File: config.mk
export PLATFORM = asap7
export DESIGN_NAME = round_key_store
export DESIGN_NICKNAME = d
export VERILOG_FILES = /design/src/rtl/round_key_store.sv
export SDC_FILE = /design/constraint.sdc
export NUM_CORES = 2
export LEC_CHECK = 0
export ABC_CLOCK_PERIOD_IN_PS = 495
export BUFFER_PORTS_ARGS = -buffer_cell BUFx2_ASAP7_75t_R
export CORE_MARGIN = 1.5
export CORE_UTILIZATION = 55
export CORNER = BC
export DETAILED_ROUTE_END_ITERATION = 10
export HOLD_SLACK_MARGIN = 10.0
export PLACE_DENSITY = 0.73
export SETUP_SLACK_MARGIN = 50.0
export SLEW_MARGIN = 20
export SYNTH_ARGS = -nofsm -noshare
export SYNTH_HDL_FRONTEND = slang
export SYNTH_SLANG_ARGS = --single-unit
File: constraint.sdc
# times in ps, capacitances in fF
create_clock -name clk -period 495 [get_ports clk]
set_input_delay 123.75 -clock clk [delete_from_list [all_inputs] [get_ports clk]]
set_output_delay 123.75 -clock clk [all_outputs]
set_load 2 [all_outputs]
File: src/rtl/round_key_store.sv
// Round key store: drives an external key expander through rounds 1..NR after a load request,
// captures each expanded round key into a local register file, and serves any stored round key
// to the cipher datapath with a fixed one-cycle read latency.
module round_key_store #(
  parameter int unsigned NR      = 10,
  parameter int unsigned TIMEOUT = 64
) (
  input  logic         clk,
  input  logic         rst_n,
  input  logic [127:0] key_in,
  input  logic         load_in,
  input  logic         en_de,
  output logic [127:0] kx_key,
  output logic         kx_start,
  output logic         kx_en_de,
  output logic [3:0]   kx_round,
  input  logic [127:0] kx_key_out,
  input  logic         kx_ready,
  input  logic [3:0]   rd_round,
  output logic [127:0] rd_key,
  output logic         keys_valid,
  output logic         busy,
  output logic         err
);

  localparam int unsigned CntW = $clog2(TIMEOUT + 1);
  localparam logic [3:0] LastRound = 4'(NR);
  // Last WAIT count before giving up: the TIMEOUT-th empty WAIT cycle moves to ERR.
  localparam logic [CntW-1:0] CntLast = CntW'(TIMEOUT - 1);

  typedef enum logic [2:0] {StIdle, StReq, StWait, StDone, StErr} state_e;

  state_e          state_q;
  logic [3:0]      r_q;
  logic [CntW-1:0] cnt_q;
  logic [127:0]    store_q [NR+1];
  logic [127:0]    kx_key_q;
  logic            kx_start_q;
  logic            kx_en_de_q;
  logic [127:0]    rd_key_q;
  logic            keys_valid_q;
  logic            busy_q;
  logic            err_q;

  // Schedule build FSM with registered handshake outputs and key store writes.
  always_ff @(posedge clk or negedge rst_n) begin
    if (!rst_n) begin
      state_q      <= StIdle;
      r_q          <= 4'd0;
      cnt_q        <= '0;
      kx_key_q     <= 128'h0;
      kx_start_q   <= 1'b0;
      kx_en_de_q   <= 1'b0;
      keys_valid_q <= 1'b0;
      busy_q       <= 1'b0;
      err_q        <= 1'b0;
      for (int i = 0; i <= int'(NR); i++) begin
        store_q[i] <= 128'h0;
      end
    end else begin
      unique case (state_q)
        StIdle: begin
          if (load_in) begin
            kx_key_q     <= key_in;
            store_q[0]   <= key_in;
            kx_en_de_q   <= en_de;
            keys_valid_q <= 1'b0;
            err_q        <= 1'b0;
            r_q          <= 4'd1;
            busy_q       <= 1'b1;
            kx_start_q   <= 1'b1;
            state_q      <= StReq;
          end
        end
        StReq: begin
          // Any kx_ready seen here is stale from the previous round and is ignored.
          kx_start_q <= 1'b0;
          cnt_q      <= '0;
          state_q    <= StWait;
        end
        StWait: begin
          if (kx_ready) begin
            store_q[r_q] <= kx_key_out;
            if (r_q == LastRound) begin
              state_q <= StDone;
            end else begin
              r_q        <= r_q + 4'd1;
              kx_start_q <= 1'b1;
              state_q    <= StReq;
            end
          end else if (cnt_q == CntLast) begin
            state_q <= StErr;
          end else begin
            cnt_q <= cnt_q + 1'b1;
          end
        end
        StDone: begin
          keys_valid_q <= 1'b1;
          busy_q       <= 1'b0;
          state_q      <= StIdle;
        end
        StErr: begin
          err_q   <= 1'b1;
          busy_q  <= 1'b0;
          state_q <= StIdle;
        end
        default: state_q <= StIdle;
      endcase
    end
  end

  // Read port: one-cycle latency, zero for out-of-range index or incomplete schedule.
  always_ff @(posedge clk or negedge rst_n) begin
    if (!rst_n) begin
      rd_key_q <= 128'h0;
    end else if (keys_valid_q && (rd_round <= LastRound)) begin
      rd_key_q <= store_q[rd_round];
    end else begin
      rd_key_q <= 128'h0;
    end
  end

  assign kx_key     = kx_key_q;
  assign kx_start   = kx_start_q;
  assign kx_en_de   = kx_en_de_q;
  assign kx_round   = r_q;
  assign rd_key     = rd_key_q;
  assign keys_valid = keys_valid_q;
  assign busy       = busy_q;
  assign err        = err_q;

endmodule
# [Yosys cells after proc, flatten, opt, wreduce, memory -nomap -nowiden]
# Cells that the tools add are included.
[word_totals] elab_cells=91 out_inout_bits=265 reg_bits=1683 in_bits=265
[classes] n_reduce_logical=20 add_sub_neg=2 n_eq_ne=12 magnitude_cmp=4 n_bitwise=2 n_mux=30
[ops] op="bitwise mux 1408 bit" n=1
[ops] op="2-to-1 mux 1408 bit" n=1
[ops] op="2-to-1 mux 128 bit" n=5
[ops] op="binary-select mux 128 bit (select 4 bit)" n=1
[ops] op="demux 128 bit (select 4 bit)" n=1
[ops] op="case mux 128 bit (2 select lines)" n=1
[ops] op="2-to-1 mux 7 bit" n=2
[ops] op="case mux 7 bit (2 select lines)" n=1
[ops] op="2-to-1 mux 4 bit" n=3
[ops] op="AND reduction 2 bit" n=6
[ops] op=">= comparator 5 bit (second input constant)" n=2
[ops] op="!= test 2 bit (second input constant)" n=5
[ops] op="inverter 4 -> 5 bit" n=2
[ops] op="nonzero test 2 bit" n=5
[ops] op="2-to-1 mux 3 bit" n=3
[ops] op="case mux 3 bit (3 select lines)" n=1
[ops] op="case mux 4 bit (2 select lines)" n=1
[ops] op="AND reduction 4 bit" n=2
[ops] op="adder 7 x 1 -> 7 bit (second input constant)" n=1
[ops] op="== test 7 x 6 -> 1 bit (second input constant)" n=1
[ops] op="== test 3 x 2 -> 1 bit (second input constant)" n=2
[ops] op="case mux 1 bit (2 select lines)" n=3
[ops] op="AND reduction 3 bit" n=2
[ops] op="less-than comparator 5 x 1 -> 1 bit (second input constant)" n=1
[ops] op="other kinds (13)" n=17

# [Longest topological paths before layout]
[depth] word_depth=8 ltp_mapped=8 ltp_nobuf=4

# [Worst setup path after synthesis]
# Ideal clock, no wire load.
[synth_timing] path_type="input to register" startpoint="input kx_ready" endpoint="register store_q[737] (netlist name)" arrival_ps=271.7 n_path_buf=4 required_time_ps=480.2 slack_ps=208.6 cell_stages=7 setup_ps=14.8 path_cell_list="BUFx2 AND5x1 BUFx3 BUFx3 BUFx3 AND3x1 AO21x1"
[synth_between] elab_chain_cells=1
[synth_lines] element="start, declared" line_no="18" text="input logic kx_ready,"
[synth_lines] element="AND reduction 2 bit (no line)"
[synth_lines] element="end signal, assigned by index" line_no="83" text="store_q[r_q] <= kx_key_out;"
[synth_lines] element="end, declared" line_no="36" text="logic [127:0] store_q [NR+1];"
# Every way passes these cells.
# A chain may end at the register's enable or synchronous reset.

# [Final worst setup path]
[layout_timing] startpoint="register state_q[1]" endpoint="register store_q[1376] (netlist name)"
[layout_between] elab_chain_cells=3 elab_cells_between_ends=7 classes_between="eq/ne: 3; mux: 1; reduce/logical: 3"
[layout_lines] element="start, declared" line_no="33" text="state_e state_q;"
[layout_lines] element="start signal, assigned" line_no="48" text="state_q <= StIdle;"
[layout_lines] element="start signal, assigned" line_no="72" text="state_q <= StReq;"
[layout_lines] element="start signal, assigned" line_no="79" text="state_q <= StWait;"
[layout_lines] element="== test 3 x 2 -> 1 bit or logical NOT 3 bit (tied branches)" line_no="61" text="unique case (state_q)"
[layout_lines] element="!= test 2 bit (no line) or nonzero test 2 bit (tied branches)"
[layout_lines] element="AND reduction 3 bit (no line)"
# Several ways; a longest one is shown, not always the timed one.

==> qor.txt <==
Critical Path Source: state_q[1]
switching share of power: 33.9%
crit-path max FO: 44
Post-layout nets: 11100
gpl congestion: 0.587
sequential area share after synthesis: 50.9%
io pins: 530
post-route ant nets: 0
Max Fclk: 2.37 GHz
largest net degree at the start of global routing: 140
M2 Resource Use GR: 37.9%
PostCTS Resize Cnt: 0
Hold Violations, Final: 0
M3 routed WL: 17.0 mm
M3 track demand over resource: 32.1%
Startpoint Class: register
die area: 2570 um^2
Post-Syn Instances: 9245
CTS tree: built
M2 wire length: 10.8 mm
Top delay family on crit path: simple AND/OR/NAND/NOR gates
Vert. Die Dim: 50.7 um
Antenna diodes: 0
Synth area leader: DFFASRHQNx1
I/O Buffers: 529
die width: 50.7 um
setup ws final: 72.9 ps
combinational share of power: 35.2%
status: finished clean
Post-synth top cells: AO21x1 (2310), DFFASRHQNx1 (1683), INVx1 (1560), AND3x1 (1288), AND2x2 (781)
asr flop ratio synth: 100%
Area Overhead vs Synth: 10.6%
DR iter-0 viols: 3173
Filler Cells Inserted: 11700
Period minus WS final: 422 ps
hold_buf cts: 0
Synthesis Warnings: 1
cell chain of the critical path: INVx1 > OR3x4 > NAND2x2 > BUFx6f > AO21x1
Worst Tran Pin Value: 264 ps
Worst Skew: 11.9 ps
non-filler cells, final: 11400
Bufs and invs on worst path: 2
CP max stage cell: NAND2x2
drt via density: 8.28
DR vias: 94200
Worst slew margin: 17.6%
Setup Buffers After CTS: 0
synth top area cells: DFFASRHQNx1 (51%), AO21x1 (16%), AND3x1 (9.0%)
GRT busiest layer: M2
drt pass-1 iters: 4
Crit Path Class: reg -> reg
worst hold path type: reg -> reg
most frequent cell after synthesis: AO21x1
Internal: 12.7 mW
FF+latch count, synth: 1683
share of layout cells above drive strength 1: 18.2%
Rows: 176
unrepaired setup endpoints after global routing: false
area post-placement: 1330 um^2
DRC violations left: 0
GRT Resource Usage Total: 15.6%
Core ar.: 2270 um^2
HP Start: store_q[239]
M4 WL post-DR: 5.93 mm
sequential fraction of design power: 40.2%
Pleak: 664 nW
Syn Area/Cell: 0.135 um^2
initial core utilization: 55.3%
Pwr per Cell Area: 13900 nW/um^2
finished layout cell area: 1390 um^2
CTS Sinks: 1683
P_sw: 6.50 mW
mapped cell area: 1250 um^2
Skew-Pair Late Insertion Delay: 86 ps
vias in the first global route: 83400
grt M4 use: 4.46%
clock share of power: 24.6%
crit path capture type: register
WL final: 34.5 mm
WL/cell: 3.03 um
Place WS: 97.4 ps
first-pass GRT wire length: 50.6 mm
CTS max path bufs: 3
Max-Cap Viols: 0
Tot Pwr: 19.2 mW
critical path required time: 558 ps
Worst-path clk slew: 19 ps
predominant post-synthesis flop cell: DFFASRHQNx1
slowest stage delay, CP: 73 ps
Max VDD drop: 6.71 mV
TNS Setup: 0 ps
Max Slew Vio Count: 0
Synth cell types: 30
CTS root buffer: BUFx16f
Crit path arrival time: 485 ps
htree depth: 3
gr ovfl total: 0
placed instance count: 11200
area share of the largest cell type after synthesis: 50.9%
Final setup viols: 0
Num CTS Buffers: 88
R2R Path Start: state_q[1]
fin crit share: 85.3%
Final HPWL DP: 21.0 mm
==> layout by cell type (no fill, tap or decap), types with 4 or more instances in the layout <==
cell         synthesis  routed
AO221x1              4       4
NAND2x1             18       6
BUFx24               0      83
NOR2x1             136     134
AO21x1            2310    2310
INVx1             1560    1558
INVx5                0      10
DFFASRHQNx1       1683    1683
NAND2x2              0      12
BUFx12               0      20
AND2x2             781     775
AND2x4               1       4
AO222x2            128     128
OA21x2               8       8
OAI22x1            130     130
INVx4                0       4
AND3x1            1288    1286
BUFx2              775     536
TIEHIx1              1    1683
AO32x1             130     130
OA22x2             130     130
BUFx16f              0      16
INVx3                0      13
BUFx8                0      16
OR3x1                7       6
BUFx6f               5      75
BUFx3              108     145
==> final cells by class <==
type	count	area, um^2	area share, %
well taps	441	12.9	0.928
clock inverters	28	2.61	0.188
flip-flops and latches	1683	638	46.0
tie cells	1683	73.6	5.31
multi-input cells	5091	479	34.5
clock buffers	135	46.6	3.36
repair buffers	756	65.0	4.69
inverters	1560	68.3	4.93
==> power by group through the flow <==
stage	combinational [mW]	sequential, mW	clock (mW)
2_1_floorplan	5.61	7.57	0
3_3_place_gp	6.54	7.79	0
3_5_place_dp	6.60	7.81	0
4_1_cts	6.64	7.71	4.72
5_1_grt	7.02	7.80	4.86
6_report	6.75	7.72	4.72
==> worst paths after layout <==
kind	end	slack, ps	depth (start not counted)
max in group asynchronous	kx_key[41]	262	3
setup reg to reg	store_q[1376]	73	5
min in group asynchronous	kx_key[90]	44	1
hold reg to reg	rd_key[111]	39	2
hold / removal	rd_key[111]	39	2
setup / recovery	store_q[1376]	73	5
==> cell families (layout without fill, tap and decap cells) <==
| family | count (synthesis) | in the layout | synth area share [%] |
|---|---|---|---|
| and+or+nand+nor | 2244 | 2244 | 15.7 |
| other | 1 | 1683 | 0.00349 |
| buffers and inverters | 2470 | 2479 | 11.0 |
| AOI/OAI and AO/OA | 2847 | 2847 | 22.3 |
| DFF | 1683 | 1683 | 50.9 |
==> worst register-to-register path: cells and delay by family, from the launching register on <==
kind                   cells  stage delay, ps
flip-flops                 1              72
buffers and inverters      2              89
AND/OR/NAND/NOR            2             157
AO/OA/AOI/OAI              1              85
==> flip-flops by register name, summed over array words and instances (netlist names) <==
name and cells:
busy 1, cnt_q 7, err 1, keys_valid 1
kx_en_de 1, kx_key 128, kx_round 4, kx_start 1
rd_key 128, state_q 3, store_q 1408
==> per-layer routing <==
layer	part of all wire, %	vias up
M1	-	32000
M2	31	51900
M3	49	9640
M4	17	689
M5	2.5	4
M6	0.0058	0
M7	0	-
==> through the flow <==
step / hold WS [ps] / util, %
floorplan: 37.5 / -
finish: 39.2 / 61.1
global route: 34.9 / 61.1
global placement: 39.3 / 58.9
CTS: 22.6 / 61.0
detailed placement: 38.8 / 58.9
No activity file was read; power rests on OpenSTA's default activity.
